This run uses the ASAP7 PDK with modified .lib files. The gates' delay, capacitance and power values were changed, so the results differ from those of the original ASAP7. The other PDK files (.lef, .gds, wire RC) are unchanged.

**config.mk**
```make
export PLATFORM = asap7
export DESIGN_NAME = reset_ctrl_flat
export DESIGN_NICKNAME = d
export VERILOG_FILES = /design/src/rtl/reset_ctrl_if.sv /design/src/rtl/reset_ctrl.sv /design/src/flat_wrapper.sv
export SDC_FILE = /design/constraint.sdc
export NUM_CORES = 1
export LEC_CHECK = 0
export CAP_MARGIN = 5
export CORE_MARGIN = 1.5
export CORE_UTILIZATION = 40
export CORNER = TC
export CTS_CLUSTER_SIZE = 14
export DETAILED_ROUTE_END_ITERATION = 10
export DONT_BUFFER_PORTS = 1
export HOLD_SLACK_MARGIN = 12.0
export PLACE_DENSITY_LB_ADDON = 0.12
export SETUP_SLACK_MARGIN = 10.0
export SYNTH_ARGS = -nofsm -noshare
export SYNTH_HDL_FRONTEND = slang
export SYNTH_SLANG_ARGS = --single-unit
export TC_NLDM_LIB_FILES = /design/modified/asap7sc7p5t_AO_RVT_TT_nldm_211120.lib /design/modified/asap7sc7p5t_INVBUF_RVT_TT_nldm_220122.lib /design/modified/asap7sc7p5t_OA_RVT_TT_nldm_211120.lib /design/modified/asap7sc7p5t_SIMPLE_RVT_TT_nldm_211120.lib /design/modified/asap7sc7p5t_SEQ_RVT_TT_nldm_220123.lib
```
**constraint.sdc**
```tcl
# times in ps, capacitances in fF
create_clock -name clk_i -period 1070 [get_ports clk_i]
set_clock_uncertainty 20 [all_clocks]
set_input_delay 53.5 -clock clk_i [delete_from_list [all_inputs] [get_ports clk_i]]
set_output_delay 53.5 -clock clk_i [all_outputs]
set_load 2 [all_outputs]
```
**src/rtl/reset_ctrl_if.sv**
```systemverilog
// Reset controller signal bundle: asynchronous reset sources in, sequenced resets and status out.
// The controller side (master) drives the resets; the system side (slave) supplies the triggers.
interface reset_ctrl_if;
    logic       pll_locked_i;
    logic       ext_btn_ni;
    logic       sw_rst_req_i;
    logic       rst_periph_no;
    logic       rst_core_no;
    logic [3:0] rst_cause_o;
    logic       ready_o;

    modport master (
        input  pll_locked_i, ext_btn_ni, sw_rst_req_i,
        output rst_periph_no, rst_core_no, rst_cause_o, ready_o
    );

    modport slave (
        output pll_locked_i, ext_btn_ni, sw_rst_req_i,
        input  rst_periph_no, rst_core_no, rst_cause_o, ready_o
    );
endinterface

```
**src/rtl/reset_ctrl.sv**
```systemverilog
// Reset sequencer: synchronizes/debounces reset sources, then releases peripheral and core
// resets in a staggered order and records which source caused the most recent reset.
module reset_ctrl #(
    parameter int SYNC_STAGES     = 2,
    parameter int DEBOUNCE_CYCLES = 1024,
    parameter int HOLD_CYCLES     = 16,
    parameter int STAGGER_CYCLES  = 8
) (
    input  logic         clk_i,
    input  logic         rst_ni,
    reset_ctrl_if.master io
);

    if (SYNC_STAGES < 2) begin : g_bad_sync
        $fatal(1, "reset_ctrl: SYNC_STAGES must be >= 2");
    end
    if (DEBOUNCE_CYCLES < 2) begin : g_bad_debounce
        $fatal(1, "reset_ctrl: DEBOUNCE_CYCLES must be >= 2");
    end
    if (HOLD_CYCLES < 1) begin : g_bad_hold
        $fatal(1, "reset_ctrl: HOLD_CYCLES must be >= 1");
    end
    if (STAGGER_CYCLES < 1) begin : g_bad_stagger
        $fatal(1, "reset_ctrl: STAGGER_CYCLES must be >= 1");
    end

    // HOLD and REL_PERIPH never overlap, so one counter serves both.
    localparam int CNT_MAX = (HOLD_CYCLES > STAGGER_CYCLES) ? HOLD_CYCLES : STAGGER_CYCLES;
    localparam int CNT_W   = $clog2(CNT_MAX + 1);
    localparam int DB_W    = $clog2(DEBOUNCE_CYCLES + 1);

    localparam logic [CNT_W-1:0] HOLD_LAST    = CNT_W'(HOLD_CYCLES - 1);
    localparam logic [CNT_W-1:0] STAGGER_LAST = CNT_W'(STAGGER_CYCLES - 1);
    localparam logic [DB_W-1:0]  DB_LAST      = DB_W'(DEBOUNCE_CYCLES - 1);

    typedef enum logic [1:0] {
        ASSERT     = 2'd0,
        HOLD       = 2'd1,
        REL_PERIPH = 2'd2,
        RUN        = 2'd3
    } state_e;

    // ---------------- input synchronizers ----------------
    logic [SYNC_STAGES-1:0] lock_sync_q;
    logic [SYNC_STAGES-1:0] btn_sync_q;
    logic                   lock_s;
    logic                   btn_s;

    always_ff @(posedge clk_i or negedge rst_ni) begin
        if (!rst_ni) begin
            lock_sync_q <= '0;
            btn_sync_q  <= '1;
        end else begin
            lock_sync_q <= {lock_sync_q[SYNC_STAGES-2:0], io.pll_locked_i};
            btn_sync_q  <= {btn_sync_q[SYNC_STAGES-2:0], io.ext_btn_ni};
        end
    end

    assign lock_s = lock_sync_q[SYNC_STAGES-1];
    assign btn_s  = btn_sync_q[SYNC_STAGES-1];

    // ---------------- button debounce ----------------
    logic [DB_W-1:0] db_cnt_q;
    logic            btn_db_q;

    always_ff @(posedge clk_i or negedge rst_ni) begin
        if (!rst_ni) begin
            db_cnt_q <= '0;
            btn_db_q <= 1'b1;
        end else if (btn_s == btn_db_q) begin
            db_cnt_q <= '0;
        end else if (db_cnt_q == DB_LAST) begin
            btn_db_q <= btn_s;
            db_cnt_q <= '0;
        end else begin
            db_cnt_q <= db_cnt_q + DB_W'(1);
        end
    end

    // ---------------- triggers ----------------
    logic pll_loss;
    logic btn_trig;
    logic sw_trig;
    logic any_trig;

    assign pll_loss = ~lock_s;
    assign btn_trig = ~btn_db_q;
    assign sw_trig  = io.sw_rst_req_i;
    assign any_trig = pll_loss | btn_trig | sw_trig;

    // ---------------- sequencing FSM ----------------
    state_e           state_q, state_d;
    logic [CNT_W-1:0] cnt_q, cnt_d;
    logic             rst_periph_q;
    logic             rst_core_q;
    logic [3:0]       cause_q;

    always_comb begin
        state_d = state_q;
        cnt_d   = cnt_q;
        case (state_q)
            // A software pulse while already in reset has nothing to add, so only
            // the level-type sources keep us here.
            ASSERT: begin
                cnt_d = '0;
                if (!pll_loss && !btn_trig) state_d = HOLD;
            end
            HOLD: begin
                if (any_trig) begin
                    state_d = ASSERT;
                    cnt_d   = '0;
                end else if (cnt_q == HOLD_LAST) begin
                    state_d = REL_PERIPH;
                    cnt_d   = '0;
                end else begin
                    cnt_d = cnt_q + CNT_W'(1);
                end
            end
            REL_PERIPH: begin
                if (any_trig) begin
                    state_d = ASSERT;
                    cnt_d   = '0;
                end else if (cnt_q == STAGGER_LAST) begin
                    state_d = RUN;
                    cnt_d   = '0;
                end else begin
                    cnt_d = cnt_q + CNT_W'(1);
                end
            end
            RUN: begin
                cnt_d = '0;
                if (any_trig) state_d = ASSERT;
            end
            default: begin
                state_d = ASSERT;
                cnt_d   = '0;
            end
        endcase
    end

    // Reset outputs are decoded from the next state so they change on the transition edge.
    always_ff @(posedge clk_i or negedge rst_ni) begin
        if (!rst_ni) begin
            state_q      <= ASSERT;
            cnt_q        <= '0;
            rst_periph_q <= 1'b0;
            rst_core_q   <= 1'b0;
            cause_q      <= 4'b0001;
        end else begin
            state_q      <= state_d;
            cnt_q        <= cnt_d;
            rst_periph_q <= (state_d == REL_PERIPH) || (state_d == RUN);
            rst_core_q   <= (state_d == RUN);
            if ((state_q != ASSERT) && (state_d == ASSERT))
                cause_q <= {sw_trig, btn_trig, pll_loss, 1'b0};
        end
    end

    assign io.rst_periph_no = rst_periph_q;
    assign io.rst_core_no   = rst_core_q;
    assign io.rst_cause_o   = cause_q;
    assign io.ready_o       = (state_q == RUN);

endmodule

```
**src/flat_wrapper.sv**
```systemverilog
// flat-port wrapper written by rule: the top's interface ports become plain ports
module reset_ctrl_flat 
#(
    parameter int SYNC_STAGES     = 2,
    parameter int DEBOUNCE_CYCLES = 1024,
    parameter int HOLD_CYCLES     = 16,
    parameter int STAGGER_CYCLES  = 8
)
  (clk_i, rst_ni, io_pll_locked_i, io_ext_btn_ni, io_sw_rst_req_i, io_rst_periph_no, io_rst_core_no, io_rst_cause_o, io_ready_o);
  reset_ctrl_if io_i ();
  input  logic clk_i;
  input  logic rst_ni;
  input wire logic [$bits(io_i.pll_locked_i)-1:0] io_pll_locked_i;
  input wire logic [$bits(io_i.ext_btn_ni)-1:0] io_ext_btn_ni;
  input wire logic [$bits(io_i.sw_rst_req_i)-1:0] io_sw_rst_req_i;
  output wire logic [$bits(io_i.rst_periph_no)-1:0] io_rst_periph_no;
  output wire logic [$bits(io_i.rst_core_no)-1:0] io_rst_core_no;
  output wire logic [$bits(io_i.rst_cause_o)-1:0] io_rst_cause_o;
  output wire logic [$bits(io_i.ready_o)-1:0] io_ready_o;
  assign io_i.pll_locked_i = io_pll_locked_i;
  assign io_i.ext_btn_ni = io_ext_btn_ni;
  assign io_i.sw_rst_req_i = io_sw_rst_req_i;
  assign io_rst_periph_no = io_i.rst_periph_no;
  assign io_rst_core_no = io_i.rst_core_no;
  assign io_rst_cause_o = io_i.rst_cause_o;
  assign io_ready_o = io_i.ready_o;
  reset_ctrl #(.SYNC_STAGES(SYNC_STAGES), .DEBOUNCE_CYCLES(DEBOUNCE_CYCLES), .HOLD_CYCLES(HOLD_CYCLES), .STAGGER_CYCLES(STAGGER_CYCLES)) u_core (.clk_i(clk_i), .rst_ni(rst_ni), .io(io_i));
endmodule
```
**asap7_excerpts/config.mk**
```make
# Excerpt of asap7/config.mk
# A value set with ?= is a default, which the design's own settings replace.
export DONT_USE_CELLS          = *x1p*_ASAP7* *xp*_ASAP7*
export DONT_USE_CELLS          += SDF* ICG*
export IO_PLACER_H             ?= M4
export IO_PLACER_V             ?= M5
export PLACE_DENSITY ?= 0.60
export MIN_ROUTING_LAYER       ?= M2
export MIN_CLK_ROUTING_LAYER   ?= M4
export MAX_ROUTING_LAYER       ?= M7
```
**asap7_excerpts/tech.lef**
```lef
# Excerpt of asap7/lef/asap7_tech_1x_201209.lef
LAYER M2
  TYPE ROUTING ;
  DIRECTION HORIZONTAL ;
  WIDTH 0.018 ;
  PITCH 0.045 0.036 ;
END M2
LAYER M3
  TYPE ROUTING ;
  DIRECTION VERTICAL ;
  PITCH 0.036 ;
  WIDTH 0.018 ;
END M3
LAYER M4
  TYPE ROUTING ;
  DIRECTION HORIZONTAL ;
  PITCH 0.048 ;
  WIDTH 0.024 ;
END M4
LAYER M5
  TYPE ROUTING ;
  DIRECTION VERTICAL ;
  PITCH 0.048 ;
  WIDTH 0.024 ;
END M5
LAYER M6
  TYPE ROUTING ;
  DIRECTION HORIZONTAL ;
  PITCH 0.064 ;
  WIDTH 0.032 ;
END M6
LAYER M7
  TYPE ROUTING ;
  DIRECTION VERTICAL ;
  PITCH 0.064 ;
  WIDTH 0.032 ;
  TYPE ROUTING ;
  DIRECTION VERTICAL ;
END M7
# Excerpt of asap7/lef/asap7sc7p5t_28_R_1x_220121a.lef
SITE asap7sc7p5t
  CLASS CORE ;
  SIZE 0.054 BY 0.270 ;
END asap7sc7p5t
```
**asap7_excerpts/setRC.tcl**
```tcl
# Excerpt of asap7/setRC.tcl
# Resistance in kohm and capacitance in fF, per um of wire. Final timing uses extracted values instead.
set_layer_rc -layer M2 -resistance 4.62311E-02 -capacitance 1.84542E-01
set_layer_rc -layer M3 -resistance 3.63251E-02 -capacitance 1.53955E-01
set_layer_rc -layer M4 -resistance 2.03083E-02 -capacitance 1.89434E-01
set_layer_rc -layer M5 -resistance 1.93005E-02 -capacitance 1.71593E-01
set_layer_rc -layer M6 -resistance 1.18619E-02 -capacitance 1.76146E-01
set_layer_rc -layer M7 -resistance 1.25311E-02 -capacitance 1.47030E-01
set_wire_rc -signal -resistance 3.23151E-02 -capacitance 1.73323E-01
set_wire_rc -clock -resistance 5.13971E-02 -capacitance 1.44549E-01
```
**asap7_excerpts/modified/cells.lib**
```liberty
/* Modified .lib (not the original ASAP7 values) */
/* Excerpt of the modified library that the flow read. It holds, for a selection of cell families,
   the type with the most instances after synthesis of the first run. Some cells of the worst setup
   path after layout of the first run are included. Delay tables are given for some arcs of that
   path, cut to the rows and columns near its slews and loads. Where several tables fit an arc's
   edges, the slowest sets its delay; tables that set no delay on this path are left out. The other
   tables are samples, cut to their first index points. Units and nominal conditions, the same in
   each file, are given once. Other cells, attributes and tables are omitted. */
/* /design/modified/asap7sc7p5t_AO_RVT_TT_nldm_211120.lib (modified) */
library (asap7sc7p5t_AO_RVT_TT_nldm_211120) {
  delay_model : table_lookup;
  capacitive_load_unit (1,ff);
  leakage_power_unit : "1pW";
  time_unit : "1ps";
  voltage_unit : "1V";
  input_threshold_pct_fall : 50;
  input_threshold_pct_rise : 50;
  nom_voltage : 0.7;
  output_threshold_pct_fall : 50;
  output_threshold_pct_rise : 50;
  slew_lower_threshold_pct_fall : 10;
  slew_lower_threshold_pct_rise : 10;
  slew_upper_threshold_pct_fall : 90;
  slew_upper_threshold_pct_rise : 90;
  lu_table_template (delay_template_7x7_x1) {
    variable_1 : input_net_transition;
    variable_2 : total_output_net_capacitance;
  }
  cell (AO21x1_ASAP7_75t_R) {
    area : 0.08748;
    leakage_power () {
      value : 105.56;
    }
    pin (Y) {
      direction : output;
      function : "(A1 * A2) + (B)";
    }
    pin (A1) {
      direction : input;
      capacitance : 0.611627;
      rise_capacitance : 0.611627;
      fall_capacitance : 0.602227;
    }
    pin (A2) {
      direction : input;
      capacitance : 0.627022;
      rise_capacitance : 0.627022;
      fall_capacitance : 0.626571;
    }
    pin (B) {
      direction : input;
      capacitance : 0.627811;
      rise_capacitance : 0.620961;
      fall_capacitance : 0.627811;
    }
  }
  cell (AOI21x1_ASAP7_75t_R) {
    area : 0.11664;
    pin (Y) {
      direction : output;
      function : "(!A1 * !B) + (!A2 * !B)";
      timing () {
        related_pin : "B";
        timing_sense : negative_unate;
        timing_type : combinational;
        when : "(A1 * !A2)";
        cell_rise (delay_template_7x7_x1) {
          index_1 ("10, 20, 40, 80");
          index_2 ("0.36, 0.72");
          values ( \
            "13.6022, 15.5154", \
            "17.2618, 19.6424", \
            "22.2256, 25.3044", \
            "28.6507, 32.8664" \
          );
        }
      }
    }
    pin (A1) {
      direction : input;
      capacitance : 1.22377;
      rise_capacitance : 1.20871;
      fall_capacitance : 1.22377;
    }
    pin (A2) {
      direction : input;
      capacitance : 1.05962;
      rise_capacitance : 1.05962;
      fall_capacitance : 1.05871;
    }
    pin (B) {
      direction : input;
      capacitance : 1.24781;
      rise_capacitance : 1.24781;
      fall_capacitance : 1.24564;
    }
  }
}
/* /design/modified/asap7sc7p5t_INVBUF_RVT_TT_nldm_220122.lib (modified) */
library (asap7sc7p5t_INVBUF_RVT_TT_nldm_211120) {
  lu_table_template (delay_template_7x7_x1) {
    variable_1 : input_net_transition;
    variable_2 : total_output_net_capacitance;
  }
  cell (BUFx2_ASAP7_75t_R) {
    area : 0.0729;
    leakage_power () {
      value : 137.79;
    }
    pin (Y) {
      direction : output;
      function : "A";
      timing () {
        related_pin : "A";
        timing_sense : positive_unate;
        timing_type : combinational;
        cell_rise (delay_template_7x7_x1) {
          index_1 ("5, 10");
          index_2 ("1.44, 2.88, 5.76");
          values ( \
            "21.938, 26.2332, 33.9731", \
            "24.2409, 28.4458, 36.3276" \
          );
        }
      }
    }
    pin (A) {
      direction : input;
      capacitance : 0.577021;
      rise_capacitance : 0.577021;
      fall_capacitance : 0.576968;
    }
  }
  cell (INVx1_ASAP7_75t_R) {
    area : 0.04374;
    leakage_power () {
      value : 42.4618;
    }
    pin (Y) {
      direction : output;
      function : "!A";
      timing () {
        related_pin : "A";
        timing_sense : negative_unate;
        timing_type : combinational;
        cell_rise (delay_template_7x7_x1) {
          index_1 ("5, 10, 20");
          index_2 ("0.72, 1.44, 2.88");
          values ( \
            "10.3607, 14.7619, 23.3633", \
            "13.049, 17.4239, 25.9693", \
            "17.3898, 22.9029, 31.7469" \
          );
        }
      }
    }
    pin (A) {
      direction : input;
      capacitance : 0.495942;
      rise_capacitance : 0.495942;
      fall_capacitance : 0.495718;
    }
  }
}
/* /design/modified/asap7sc7p5t_OA_RVT_TT_nldm_211120.lib (modified) */
library (asap7sc7p5t_OA_RVT_TT_nldm_211120) {
  lu_table_template (delay_template_7x7_x1) {
    variable_1 : input_net_transition;
    variable_2 : total_output_net_capacitance;
  }
  cell (OA21x2_ASAP7_75t_R) {
    area : 0.10206;
    leakage_power () {
      value : 302.297;
    }
    pin (Y) {
      direction : output;
      function : "(A1 * B) + (A2 * B)";
      timing () {
        related_pin : "A2";
        timing_sense : positive_unate;
        timing_type : combinational;
        cell_fall (delay_template_7x7_x1) {
          index_1 ("40, 80, 160");
          index_2 ("1.44, 2.88");
          values ( \
            "59.9935, 66.0891", \
            "75.1259, 81.5967", \
            "96.3188, 103.271" \
          );
        }
      }
    }
    pin (A1) {
      direction : input;
      capacitance : 0.404919;
      rise_capacitance : 0.399416;
      fall_capacitance : 0.404919;
    }
    pin (A2) {
      direction : input;
      capacitance : 0.42697;
      rise_capacitance : 0.426265;
      fall_capacitance : 0.42697;
    }
    pin (B) {
      direction : input;
      capacitance : 0.418037;
      rise_capacitance : 0.418037;
      fall_capacitance : 0.412531;
    }
  }
}
/* /design/modified/asap7sc7p5t_SIMPLE_RVT_TT_nldm_211120.lib (modified) */
library (asap7sc7p5t_SIMPLE_RVT_TT_nldm_211120) {
  lu_table_template (delay_template_7x7_x1) {
    variable_1 : input_net_transition;
    variable_2 : total_output_net_capacitance;
  }
  power_lut_template (power_template_7x7_x1) {
    variable_1 : input_transition_time;
    variable_2 : total_output_net_capacitance;
  }
  cell (AND3x1_ASAP7_75t_R) {
    area : 0.08748;
    leakage_power () {
      value : 101.768;
    }
    pin (Y) {
      direction : output;
      function : "(A * B * C)";
      timing () {
        related_pin : "A";
        timing_sense : positive_unate;
        timing_type : combinational;
        cell_rise (delay_template_7x7_x1) {
          index_1 ("5, 10");
          index_2 ("0.72, 1.44, 2.88");
          values ( \
            "21.9032, 25.6856, 32.1542", \
            "23.199, 27.0287, 33.423" \
          );
        }
      }
      internal_power () {
        related_pin : "C";
        rise_power (power_template_7x7_x1) {
          index_1 ("5, 10");
          index_2 ("0.72, 1.44");
          values ( \
            "0.0913423, 0.0953268", \
            "0.0883386, 0.0921405" \
          );
        }
      }
    }
    pin (A) {
      direction : input;
      capacitance : 0.654628;
      rise_capacitance : 0.653903;
      fall_capacitance : 0.654628;
    }
    pin (B) {
      direction : input;
      capacitance : 0.613847;
      rise_capacitance : 0.613847;
      fall_capacitance : 0.600622;
    }
    pin (C) {
      direction : input;
      capacitance : 0.613042;
      rise_capacitance : 0.613042;
      fall_capacitance : 0.598597;
    }
  }
  cell (NAND2x1_ASAP7_75t_R) {
    area : 0.08748;
    leakage_power () {
      value : 86.6737;
    }
    pin (Y) {
      direction : output;
      function : "(!A) + (!B)";
      timing () {
        related_pin : "A";
        timing_sense : negative_unate;
        timing_type : combinational;
        cell_rise (delay_template_7x7_x1) {
          index_1 ("5, 10, 20");
          index_2 ("0.72, 1.44");
          values ( \
            "11.4148, 14.6754", \
            "13.3018, 16.6694", \
            "17.3258, 20.63" \
          );
        }
      }
    }
    pin (A) {
      direction : input;
      capacitance : 0.81195;
      rise_capacitance : 0.81195;
      fall_capacitance : 0.782256;
    }
    pin (B) {
      direction : input;
      capacitance : 0.812071;
      rise_capacitance : 0.810851;
      fall_capacitance : 0.812071;
    }
  }
  cell (NOR2x1_ASAP7_75t_R) {
    area : 0.08748;
    leakage_power () {
      value : 100.937;
    }
    pin (Y) {
      direction : output;
      function : "(!A * !B)";
      timing () {
        related_pin : "A";
        timing_sense : negative_unate;
        timing_type : combinational;
        cell_rise (delay_template_7x7_x1) {
          index_1 ("5, 10");
          index_2 ("0.72, 1.44, 2.88");
          values ( \
            "15.7635, 20.5287, 29.9164", \
            "18.3173, 23.1201, 32.5566" \
          );
        }
      }
    }
    pin (A) {
      direction : input;
      capacitance : 1.0314;
      rise_capacitance : 0.992655;
      fall_capacitance : 1.0314;
    }
    pin (B) {
      direction : input;
      capacitance : 1.0477;
      rise_capacitance : 1.0477;
      fall_capacitance : 1.04515;
    }
  }
  cell (OR3x1_ASAP7_75t_R) {
    area : 0.08748;
    leakage_power () {
      value : 112.617;
    }
    pin (Y) {
      direction : output;
      function : "(A) + (B) + (C)";
    }
    pin (A) {
      direction : input;
      capacitance : 0.467292;
      rise_capacitance : 0.467292;
      fall_capacitance : 0.465635;
    }
    pin (B) {
      direction : input;
      capacitance : 0.436919;
      rise_capacitance : 0.427977;
      fall_capacitance : 0.436919;
    }
    pin (C) {
      direction : input;
      capacitance : 0.437145;
      rise_capacitance : 0.427369;
      fall_capacitance : 0.437145;
    }
  }
  cell (OR4x1_ASAP7_75t_R) {
    area : 0.10206;
    pin (Y) {
      direction : output;
      function : "(A) + (B) + (C) + (D)";
      timing () {
        related_pin : "C";
        timing_sense : positive_unate;
        timing_type : combinational;
        cell_fall (delay_template_7x7_x1) {
          index_1 ("40, 80");
          index_2 ("2.88, 5.76");
          values ( \
            "92.6467, 111.717", \
            "103.79, 123.312" \
          );
        }
      }
    }
    pin (A) {
      direction : input;
      capacitance : 0.470978;
      rise_capacitance : 0.470978;
      fall_capacitance : 0.468073;
    }
    pin (B) {
      direction : input;
      capacitance : 0.435965;
      rise_capacitance : 0.427448;
      fall_capacitance : 0.435965;
    }
    pin (C) {
      direction : input;
      capacitance : 0.432744;
      rise_capacitance : 0.424253;
      fall_capacitance : 0.432744;
    }
    pin (D) {
      direction : input;
      capacitance : 0.448113;
      rise_capacitance : 0.438286;
      fall_capacitance : 0.448113;
    }
  }
  cell (TIEHIx1_ASAP7_75t_R) {
    area : 0.04374;
    leakage_power () {
      value : 1.13111;
    }
    pin (H) {
      direction : output;
      function : "1";
    }
  }
  cell (XOR2x2_ASAP7_75t_R) {
    area : 0.16038;
    leakage_power () {
      value : 260.832;
    }
    pin (Y) {
      direction : output;
      function : "(A * !B) + (!A * B)";
      timing () {
        related_pin : "A";
        timing_sense : positive_unate;
        timing_type : combinational;
        when : "!B";
        cell_rise (delay_template_7x7_x1) {
          index_1 ("5, 10");
          index_2 ("1.44, 2.88, 5.76");
          values ( \
            "31.8043, 37.1982, 46.4424", \
            "33.4698, 38.86, 48.1041" \
          );
        }
      }
      internal_power () {
        related_pin : "B";
        when : "!A";
        rise_power (power_template_7x7_x1) {
          index_1 ("5, 10, 20");
          index_2 ("1.44, 2.88");
          values ( \
            "0.110913, 0.114382", \
            "0.109343, 0.113004", \
            "0.107782, 0.111041" \
          );
        }
      }
    }
    pin (A) {
      direction : input;
      capacitance : 0.764295;
      rise_capacitance : 0.696492;
      fall_capacitance : 0.764295;
    }
    pin (B) {
      direction : input;
      capacitance : 0.806786;
      rise_capacitance : 0.806786;
      fall_capacitance : 0.8004;
    }
  }
}
/* /design/modified/asap7sc7p5t_SEQ_RVT_TT_nldm_220123.lib (modified) */
library (asap7sc7p5t_SEQ_RVT_TT_nldm_220123) {
  lu_table_template (delay_template_7x7) {
    variable_1 : input_net_transition;
    variable_2 : total_output_net_capacitance;
  }
  power_lut_template (passive_power_template_7x1) {
    variable_1 : input_transition_time;
  }
  cell (DFFASRHQNx1_ASAP7_75t_R) {
    area : 0.37908;
    leakage_power () {
      value : 415.519;
    }
    pin (QN) {
      direction : output;
      function : "IQN";
      timing () {
        related_pin : "CLK";
        timing_sense : non_unate;
        timing_type : rising_edge;
        cell_fall (delay_template_7x7) {
          index_1 ("40, 80, 160");
          index_2 ("2.88, 5.76, 11.52");
          values ( \
            "92.7889, 108.777, 134.525", \
            "102.572, 118.564, 144.316", \
            "115.911, 131.904, 157.635" \
          );
        }
      }
    }
    pin (CLK) {
      direction : input;
      capacitance : 0.416609;
      rise_capacitance : 0.416609;
      fall_capacitance : 0.414986;
      internal_power () {
        when : "(!D * !RESETN * !SETN * !QN)";
        rise_power (passive_power_template_7x1) {
          index_1 ("5, 10");
          values ( \
            "0.229632, 0.227133" \
          );
        }
      }
    }
    pin (D) {
      direction : input;
      capacitance : 0.505511;
      rise_capacitance : 0.505511;
      fall_capacitance : 0.50288;
    }
    pin (RESETN) {
      direction : input;
      capacitance : 0.665811;
      rise_capacitance : 0.665811;
      fall_capacitance : 0.663592;
    }
    pin (SETN) {
      direction : input;
      capacitance : 0.971505;
      rise_capacitance : 0.969516;
      fall_capacitance : 0.971505;
    }
    ff (IQN,IQNN) {
      clear : "!SETN";
      clocked_on : "CLK";
      next_state : "!D";
      preset : "!RESETN";
    }
  }
}
```
The following results are with the modified .lib, not the original.
# Cells and area after synthesis of the first run, for the excerpt's cell types

Cells by type:

| cell                         | count | area of all instances (um^2) |
|---|---|---|
| DFFASRHQNx1                  | 28    | 10.614 |
| AND3x1                       | 13    | 1.137 |
| INVx1                        | 13    | 0.569 |
| NAND2x1                      | 7     | 0.612 |
| OR3x1                        | 7     | 0.612 |
| BUFx2                        | 6     | 0.437 |
| XOR2x2                       | 5     | 0.802 |
| OA21x2                       | 4     | 0.408 |
| AO21x1                       | 4     | 0.350 |
| AOI21x1                      | 3     | 0.350 |
| NOR2x1                       | 3     | 0.262 |
| OR4x1                        | 2     | 0.204 |
| TIEHIx1                      | 1     | 0.044 |
| types not in the excerpt (8) | 18    | 1.910 |
| total                        | 114   | 18.312 |

# Cell delays on the worst setup path of the routed design of the first run

Loads are pin plus wire capacitance. Wire resistance can move a delay away from a plain table lookup.

Path type: register to register
Launch clock arrival: 66.7 ps

Arc by arc:

| cell        | timing arc | edge in and out | input wire delay (ps) | input transition (ps) | load capacitance (fF) | cell delay (ps) | arrival at the output (ps) |
|---|---|---|---|---|---|---|---|
| DFFASRHQNx1 | CLK -> QN  | rise -> fall    | 0.0                   | 58.4                  | 3.18                  | 98.8            | 165.5 |
| OR5x1       | E -> Y     | fall -> fall    | 0.2                   | 48.4                  | 3.70                  | 117.3           | 283.0 |
| OR4x1       | C -> Y     | fall -> fall    | 0.4                   | 66.6                  | 3.05                  | 101.1           | 384.5 |
| OA21x2      | A2 -> Y    | fall -> fall    | 0.2                   | 54.1                  | 1.32                  | 64.8            | 449.5 |
| AOI21x1     | B -> Y     | fall -> rise    | 0.1                   | 21.1                  | 0.60                  | 19.1            | 468.8 |

Arrival: 468.8 ps
Required time: 1093.3 ps
Setup slack: 624.4 ps

The following results are with the modified .lib, not the original.
==> results of run 1 <==
==> state kept, by name, indices dropped and copies added, names as in the netlist <==
name	flops
u_core.io.rst_periph_no	1
u_core.cnt_q	5
u_core.btn_db_q	1
u_core.db_cnt_q	11
u_core.lock_sync_q	2
u_core.io.rst_cause_o	4
u_core.state_q	1
u_core.btn_sync_q	2
u_core.io.rst_core_no	1
==> through the flow <==
step                std cells  total power, uW  setup slack [ps]  hold WS [ps]  utilization [%]
floorplan                 141             18.9               649          1.77                -
finish                    202             30.8               624          14.9             50.0
global placement          183             18.9               639          5.47             46.8
detailed placement        183             18.9               634          5.95             46.8
CTS                       202             31.1               624          14.5             50.0
global route              202             32.5               609          13.3             50.0
==> cells in the mapped netlist, types with 2 or more instances <==
cell type    instances
AO21x1               4
XOR2x2               5
INVx1               13
OR4x1                2
AND2x2               7
BUFx2                6
OA21x2               4
AOI21x1              3
OAI21x1              3
AND3x1              13
OR3x1                7
DFFASRHQNx1         28
NAND2x1              7
NOR2x1               3
OR2x2                3
==> path summary, 6_finish.rpt <==
check	from	endpoint	slack [ps]	cells past startpoint
worst min-delay path	rst_ni	u_core.io.rst_cause_o[0]$_DFFE_PN1P_	15	4
worst min register to register	u_core.lock_sync_q[0]$_DFF_PN0_	u_core.lock_sync_q[1]$_DFF_PN0_	30	1
worst max-delay path	u_core.db_cnt_q[0]$_DFF_PN0_	u_core.btn_db_q$_DFFE_PN1P_	624	4
max in group asynchronous	rst_ni	u_core.io.rst_periph_no$_DFF_PN0_	917	5
min in group clk_i	io_ext_btn_ni	u_core.btn_sync_q[0]$_DFF_PN1_	23	4
worst max register to register	u_core.db_cnt_q[0]$_DFF_PN0_	u_core.btn_db_q$_DFFE_PN1P_	624	4
==> logic make-up (layout without fill, tap and decap cells) <==
kind of cell | Yosys count | in the layout
AOI/OAI and AO/OA | 16 | 16
xor gates and xnor gates | 6 | 6
buffers and inverters | 19 | 32
DFF | 28 | 28
other | 1 | 28
and+or+nand+nor | 44 | 44
==> tightest hold or removal path, stage by stage <==
cell and delay (ps):
BUFx2 17, BUFx2 21, BUFx2 21, BUFx2 32
==> layout make-up <==
type	instances	area (um2)	area share, %
Inverter	13	0.569	2.60
Timing Repair Buffer	15	1.09	5.00
Sequential cell	28	10.6	48.6
Multi-Input combinational cell	66	6.65	30.4
Tie cell	28	1.22	5.60
Tap cell	48	1.40	6.40
Clock inverter	1	0.0875	0.400
Clock buffer	3	0.219	1.00
==> power by group <==
group          switching, uW  internal (uW)  leakage (uW)
Sequential             0.463           16.2       0.00603
Clock                   8.81           2.36      0.000292
Combinational           1.90          0.977       0.00985
Total                   11.2           19.6        0.0162
==> routing by layer <==
layer	GRT usage [%]	routed length, um
M3	6.60	123
M6	0	0
M5	0.781	4
M4	1.42	25
M2	9.03	117
M7	0	0
==> reports/metrics.csv, run 1 <==
metric;value;unit
outcome;finished clean;
Max-slew headroom;63.2;%
Async S/R FF share, synth;100;%
required time of the critical path;1093;ps
unrepaired setup endpoints after global routing;false;
grt ovf;0;
post-synthesis area per instance;0.161;um2
Post-DRT Antenna Nets;0;
Post-CTS Setup Inserts;0;
CP arrival;469;ps
Final Slew Violations;0;
Synth Cell Area;18.3;um2
minimum clock period;446;ps
crit-path max cell delay;117;ps
area grow syn2layout;19.4;%
CP cell instances;OR5x1 > OR4x1 > OA21x2 > AOI21x1;
Largest delay share family, worst path;simple AND/OR/NAND/NOR gates;
core box area;43.7;um2
fin crit share;41.6;%
Worst-path clk slew;58;ps
Worst setup SP type;flip-flop;
row count;24;
Pwr Density;1410;nW/um2
share of post-route cells with drive strength above 1;25.3;%
largest vdd supply drop;0.000425;V
largest family of logic cells by synthesized area;simple AND/OR/NAND/NOR gates;
Max Clk Rate;2.24;GHz
CTS tree;built;
Worst Hold Class;primary input to asynchronous set/reset pin;
die area;95.4;um2
vias per cell;5.46;
Clock Path Buffers;2;
Finished Cell Area;21.9;um2
sequential element share of the synthesized area;58.0;%
Routed WL;270;um
first-pass GRT wire length;467;um
commonest non-fill, non-tap cells in the layout;DFFASRHQNx1, TIEHIx1, BUFx2;
CP Max Fanout;6;
Placed Area;20.5;um2
mean routed wirelength per cell;1.34;um
Crit. End Element;flip-flop;
endpoints failing hold;0;
Adder-Cell Fraction of Synth Area;0;%
Iteration-0 DRC Markers;28;
Die X;9.77;um
drt pass-1 iters;2;
post-cts sizing count;0;
Setup Crit Path Kind;flip-flop to flip-flop;
RD Place Congestion;0.483;
initial core utilization;41.9;%
synthesized flop and latch total;28;
IO Port Bufs;0;
worst path bufs/invs;0;
Die Span Y;9.77;um
worst slew pin tran;118;ps
GRT Overall Usage;3.66;%
H-tree levels;1;
Setup TNS;0;ps
Crit-path slowest cell;OR5x1;
CTS Hold Bufs;15;
vias in the first global route;1023;
Max-Cap Viols;0;
leakage;0.0162;uW
cell taking the most area after synthesis;DFFASRHQNx1;
# IOs;12;
Yosys warning count;1;
root buf cell;BUFx2;
fraction of synthesized cell area in xor and xnor cells;5.25;%
largest net degree at the start of global routing;25;
Skew-Pair Late Insertion Delay;67;ps
Syn Inst Count;114;
fillers;226;
Final setup viols;0;
ys flop type;DFFASRHQNx1;
detailed-placement wirelength estimate;191;um
post-synth top area share;58.0;%
complex-gate fraction of the synthesized area;9.32;%
top cells by area, synth;DFFASRHQNx1, AND3x1, XOR2x2;
post-synthesis simple-gate area fraction;21.7;%
Synth cell types;21;
diode count;0;
CTS buffer count;3;
clk sinks;28;
vias;1103;
Remaining DRCs;0;
post-layout net count;160;
(Power assumes the default switching activity.)
==> inputs of run 2 (changes only) <==
- ABC_AREA: unset -> 1
- clock period: 1070 -> 377 ps (I/O delays scaled with it)
The following results are with the modified .lib, not the original.
==> run 2 against run 1 <==
  * Synthesized cell count increased by 27%
  * Highest routed layer unchanged
  * Critical endpoint is now u_core.io.rst_cause_o[2]$_DFFE_PN0P_
  * Power increased to 3.0 times the previous value
  * Largest cell class unchanged
  * Largest power group unchanged
  * Global-route usage increased by 0.15 points
  * Sequential share of layout area decreased by 7.4 points
==> reports/metrics.csv, run 2 <==
metric;value;unit;change
Switching Fraction;36.8;%;+0.51 points
Max Clk Rate;2.92;GHz;+30%
hold depth;6;;
Routed WL;307;um;+14%
initial core utilization;41.8;%;-0.10 points
detailed-placement wirelength estimate;218;um;+14%
grt ovf;0;;unchanged
Max-Cap Viols;0;;unchanged
area grow syn2layout;20.5;%;
GRT Overall Usage;3.80;%;+0.15 points
CP arrival;377;ps;-92 ps
core box area;51.2;um2;+17%
required time of the critical path;411;ps;-682 ps
Max-slew headroom;54.2;%;-9.0 points
CTS buffer count;3;;unchanged
CTS tree;built;;
fin crit share;90.9;%;+49 points
post-synth top area share;49.7;%;-8.3 points
vias;1284;;+16%
leakage;0.0195;uW;+21%
# IOs;12;;unchanged
IO Port Bufs;0;;unchanged
max FFs per register;11;;unchanged
crit-path max cell delay;115;ps;-2 ps
Crit-path slowest cell;DFFASRHQNx1;;
largest vdd supply drop;0.00101;V;+140%
Worst-path clk slew;60;ps;+2 ps
vias in the first global route;1280;;+25%
R2R depth;7;;+3
Post-CTS Setup Inserts;0;;unchanged
synthesized flop and latch total;28;;unchanged
sequential power share;53.3;%;-1.0 points
drt pass-1 iters;3;;+1
Largest delay share family, worst path;simple AND/OR/NAND/NOR gates;;
top cells by count, synth;DFFASRHQNx1, INVx1, AND3x1;;
CP Max Fanout;4;;-2
Pwr Density;3520;nW/um2;+150%
share of post-route cells with drive strength above 1;27.7;%;+2.4 points
first-pass GRT wire length;543;um;+16%
most common cell in the netlist;DFFASRHQNx1;;
NetSw;33.4;uW;+200%
cell taking the most area after synthesis;DFFASRHQNx1;;
Final Slew Violations;0;;unchanged
Setup TNS;0;ps;unchanged
ys flop type;DFFASRHQNx1;;
vias per cell;5.20;;-4.8%
Async S/R FF share, synth;100;%;unchanged
Die X;10.3;um;+5.6%
RD Place Congestion;0.512;;+6.1%
row count;26;;+8.3%
Synth cell types;25;;+19%
top cells by area, synth;DFFASRHQNx1, AND3x1, NAND3x1;;
Crit. End Element;flip-flop;;
clk sinks;28;;unchanged
Syn Inst Count;145;;+27%
Clock Path Buffers;2;;unchanged
Post-DRT Antenna Nets;0;;unchanged
stages on the worst setup path;7;;+3
Worst setup SP type;flip-flop;;
post-synthesis area per instance;0.147;um2;-8.2%
worst slew pin tran;147;ps;+28.7 ps
endpoints failing hold;0;;unchanged
Util after Layout;50.3;%;+0.38 points
mean routed wirelength per cell;1.24;um;-7.0%
Synth Cell Area;21.4;um2;+17%
Setup Crit Path Kind;flip-flop to flip-flop;;
diode count;0;;unchanged
CP cell instances;INVx5 > NOR2x2 > AND2x4 > NAND2x2 > AND3x1 > NAND3x1 > NAND2x1;;
post-layout net count;201;;+26%
commonest non-fill, non-tap cells in the layout;DFFASRHQNx1, TIEHIx1, INVx1;;
sequential element share of the synthesized area;49.7;%;-8.3 points
Skew-Pair Late Insertion Delay;68;ps;+2 ps
Worst Hold Class;primary input to flip-flop;;
Iteration-0 DRC Markers;27;;-3.6%
H-tree levels;1;;unchanged
Clk pwr share;36.2;%;about the same
minimum clock period;343;ps;-103 ps
Remaining DRCs;0;;unchanged
outcome;finished clean;;
root buf cell;BUFx2;;
Die Span Y;10.3;um;+5.6%
Yosys warning count;1;;unchanged
Final setup viols;0;;unchanged
Biggest register;u_core.db_cnt_q;;
die area;106;um2;+11%
internal power;57.3;uW;+190%
largest net degree at the start of global routing;29;;+16%
unrepaired setup endpoints after global routing;false;;
worst path bufs/invs;1;;+1
Comb pwr share;10.5;%;+1.1 points
[run 2: cell count changes in the layout (fill, tap and decap cells not counted), moves of 3 or more]
cell / previous run / this run
INVx1: 13 / 27
NAND3x1: 0 / 8
NAND2x1: 7 / 14
OR3x1: 7 / 0
BUFx2: 18 / 24
INVx2: 0 / 6
AND3x1: 13 / 17
AND4x1: 0 / 3
NAND2x2: 0 / 3
OR2x2: 3 / 0
[run 2: worst reg2reg max path, stage by stage (launching register included)]
cell	delay, ps
DFFASRHQNx1	115
INVx5	36
NOR2x2	25
AND2x4	33
NAND2x2	20
AND3x1	46
NAND3x1	17
NAND2x1	16
[run 2: power groups by stage]
stage               Sequential (uW)  Combinational [uW]  Clock (uW)
floorplan                      50.1                4.82           0
global placement               50.2                4.94           0
global route                   48.5                10.4        36.5
CTS                            48.4                9.47        33.9
finish                         48.4                9.55        32.9
detailed placement             50.2                5.00           0
[run 2: final cells by class]
class,instances,area (um2)
Multi-Input combinational cell,80,8.94
Tap cell,52,1.52
Timing Repair Buffer,21,1.53
Fill cell,259,25.4
Clock buffer,3,0.219
Sequential cell,28,10.6
Tie cell,28,1.22
Clock inverter,1,0.0875
Inverter,34,1.63
[run 2: path summary, 6_finish.rpt]
kind                                                         to  slack (ps)                         startpoint
max                        u_core.io.rst_cause_o[2]$_DFFE_PN0P_          34  u_core.io.rst_periph_no$_DFF_PN0_
max reg2reg                u_core.io.rst_cause_o[2]$_DFFE_PN0P_          34  u_core.io.rst_periph_no$_DFF_PN0_
min in group asynchronous  u_core.io.rst_cause_o[1]$_DFFE_PN0P_          28                             rst_ni
min                        u_core.io.rst_cause_o[3]$_DFFE_PN0P_          17                    io_sw_rst_req_i
min reg2reg                      u_core.btn_sync_q[1]$_DFF_PN1_          38     u_core.btn_sync_q[0]$_DFF_PN1_
max in group asynchronous           u_core.btn_db_q$_DFFE_PN1P_         229                             rst_ni
[run 2: logic make-up (layout without fill, tap and decap cells)]
kind of cell | after synthesis | after routing | share of synthesized area (%)
AND/OR/NAND/NOR | 59 | 59 | 29.9
flip-flops | 28 | 28 | 49.7
AO/OA/AOI/OAI | 16 | 16 | 8.19
buffers and inverters | 36 | 59 | 8.32
XOR/XNOR | 5 | 5 | 3.75
other | 1 | 28 | 0.205
[run 2: stage by stage]
step | power, uW | std cells | area, um2 | setup WS (ps) | hold slack (ps)
floorplan | 54.9 | 172 | 22.6 | 53.1 | -32.9
global route | 95.3 | 247 | 25.8 | 21.6 | 16.5
CTS | 91.8 | 247 | 25.8 | 34.2 | 14.0
global placement | 55.1 | 222 | 23.9 | 44.5 | -29.1
detailed placement | 55.2 | 222 | 23.9 | 37.6 | -28.9
finish | 90.8 | 247 | 25.8 | 34.3 | 17.4
[run 2: repair_timing]
item                                   in CTS  in global routing
resized for setup                           0                  0
hold buffers                               21                  0
endpoints found under the hold margin      39                  0
[run 2: layer usage]
layer	routed length (um)	share of wire [%]	vias to the layer above	global-route usage (%)
M7	0	0	-	0
M4	15	4.9	9	1.30
M5	7	2.3	0	1.31
M2	122	40	724	7.74
M3	161	52	31	8.03
M6	0	0	0	0
M1	-	-	520	-
==> inputs of run 3 (changes only) <==
- ABC_AREA: 1 -> unset
- PLACE_DENSITY: unset -> 0.7
- PLACE_DENSITY_LB_ADDON: 0.12 -> unset
- SETUP_SLACK_MARGIN: 10.0 -> 30.0
The following results are with the modified .lib, not the original.
==> run 3 against run 2 <==
  * The flow now finishes with violations (negative setup slack)
  * Clock power grew 6.4%
  * Via count shrank 11%
  * Critical path depth shrank 3
  * Sequential cell count is the same
==> reports/metrics.csv, run 3 (synthesized netlist as in run 1, its figures left out) <==
metric;value;unit;change
Worst Hold Class;primary input to asynchronous set/reset pin;;
grt ovf;0;;unchanged
initial core utilization;41.9;%;+0.10 points
M2 WL;103;um;-16%
required time of the critical path;400;ps;-11 ps
largest vdd supply drop;0.00108;V;+7.2%
worst setup margin;-1.72;ps;-36.0 ps
vias per cell;5.32;;+2.3%
dpl cells;193;;-13%
leakage;0.0189;uW;-2.9%
CP cell instances;OR5x1 > OR4x1 > OA21x2 > AOI21x1;;
worst slew pin tran;144;ps;-2.51 ps
Max Clk Rate;2.64;GHz;-9.5%
R2R depth;4;;-3
mean routed wirelength per cell;1.25;um;+0.57%
Post-DRT Antenna Nets;0;;unchanged
CTS buffer count;3;;unchanged
first-pass GRT wire length;477;um;-12%
max layer used;M5;;
Clock Path Buffers;2;;unchanged
vias in the first global route;1140;;-11%
detailed-placement wirelength estimate;206;um;-5.5%
FF-to-FF End;u_core.btn_db_q$_DFFE_PN1P_;;
violated checks;negative setup slack;;
root buf cell;BUFx2;;
Die X;9.77;um;-5.3%
clk sinks;28;;unchanged
M4 wire len;23;um;+53%
Biggest register;u_core.db_cnt_q;;
Remaining DRCs;0;;unchanged
Setup Crit Path Kind;flip-flop to flip-flop;;
max FFs per register;11;;unchanged
CP arrival;401;ps;+25 ps
Final setup viols;2;;+2
setup slack, reg-to-reg;-2;ps;-36 ps
diode count;0;;unchanged
dpl ws;-1.67;ps;-39.2 ps
Max-Cap Viols;0;;unchanged
fin crit share;100;%;+9.6 points
Final Non-Filler Cells;216;;-13%
Final Slew Violations;0;;unchanged
Util after Layout;53.2;%;+2.9 points
CTS tree;built;;
Iteration-0 DRC Markers;23;;-15%
Routed WL;270;um;-12%
endpoints failing hold;0;;unchanged
Worst setup SP type;flip-flop;;
CP Max Fanout;3;;-1
crit-path max cell delay;99;ps;-16 ps
Placed Area;21.3;um2;-11%
Finished Cell Area;23.3;um2;-9.6%
post-layout net count;174;;-13%
drt pass-1 iters;2;;-1
Pwr Density;3950;nW/um2;+12%
# IOs;12;;unchanged
Crit. End Element;flip-flop;;
RD Place Congestion;0.504;;-1.7%
Worst-path clk slew;53;ps;-7 ps
area grow syn2layout;27.2;%;
GRT Overall Usage;3.72;%;-0.087 points
unrepaired setup endpoints after global routing;true;;
Die Span Y;9.77;um;-5.3%
core box area;43.7;um2;-15%
fillers;237;;-8.5%
outcome;finished, violations left;;
Skew-Pair Late Insertion Delay;65;ps;-4 ps
H-tree levels;1;;unchanged
IO Port Bufs;0;;unchanged
crit path from;u_core.db_cnt_q[1]$_DFF_PN0_;;
Max-slew headroom;55.0;%;+0.78 points
Critical Path End;u_core.btn_db_q$_DFFE_PN1P_;;
reg2reg start;u_core.db_cnt_q[1]$_DFF_PN0_;;
DR WL M3;138;um;-14%
Crit-path slowest cell;OR5x1;;
die area;95.4;um2;-10%
largest net degree at the start of global routing;29;;unchanged
commonest non-fill, non-tap cells in the layout;DFFASRHQNx1, TIEHIx1, BUFx2;;
row count;24;;-7.7%
vias;1149;;-11%
minimum clock period;379;ps;+36.0 ps
share of post-route cells with drive strength above 1;32.7;%;+5.0 points
[run 3: stage by stage]
step                hold slack, ps  setup TNS, ps  power [uW]
floorplan                    -32.9          -53.1        53.5
global placement             -30.0              0        54.4
detailed placement           -29.8          -1.67        54.6
CTS                           12.0          -6.16        92.5
global route                  13.5          -25.3        95.9
finish                        10.9          -2.89        91.9
[run 3: power by group]
part           switching (uW)  total, uW  internal (uW)  leakage [uW]
clock                    23.1       35.0           11.8      0.000448
combinational            6.23       9.81           3.57        0.0125
sequential              0.998       47.1           46.1       0.00603
[run 3: worst max-delay path, delay by kind of cell (launching register included)]
| family | cells | cell delay (ps) |
|---|---|---|
| AO/OA/AOI/OAI | 2 | 73 |
| flip-flops | 1 | 83 |
| AND/OR/NAND/NOR | 2 | 180 |
[run 3: worst min path at each step]
stage,end,cells after the start,slack (ps),startpoint
2_1_floorplan,u_core.btn_db_q$_DFFE_PN1P_,0,-33,rst_ni
3_3_place_gp,u_core.btn_sync_q[0]$_DFF_PN1_,0,-30,rst_ni
3_5_place_dp,u_core.btn_sync_q[0]$_DFF_PN1_,0,-30,rst_ni
4_1_cts,u_core.cnt_q[2]$_DFF_PN0_,4,12,rst_ni
5_1_grt,u_core.lock_sync_q[0]$_DFF_PN0_,5,14,io_pll_locked_i
6_report,u_core.cnt_q[2]$_DFF_PN0_,4,11,rst_ni
[run 3: routing by layer]
layer / track usage [%] / up-vias
M1: - / 447
M2: 8.26 / 645
M3: 7.50 / 48
M4: 1.17 / 9
M5: 1.08 / 0
M6: 0 / 0
M7: 0 / -
[run 3: final cells by class]
| cell class | count | area (um2) | share of cell area [%] |
|---|---|---|---|
| repair buffers | 29 | 2.29 | 9.83 |
| well taps | 48 | 1.40 | 6.01 |
| multi-input cells | 66 | 6.79 | 29.2 |
| clock buffers | 4 | 0.394 | 1.69 |
| inverters | 13 | 0.569 | 2.44 |
| tie cells | 28 | 1.22 | 5.26 |
| flip-flops and latches | 28 | 10.6 | 45.6 |
[run 3: what timing repair did]
| item | 4_1_cts | 5_1_grt |
|---|---|---|
| setup buffers | 2 | 0 |
| gates resized for setup | 0 | 1 |
| hold buffers | 17 | 0 |
| pin swaps | 5 | 3 |
| endpoints found under the hold margin | 36 | 0 |
| endpoints found under the setup margin | 6 | 8 |
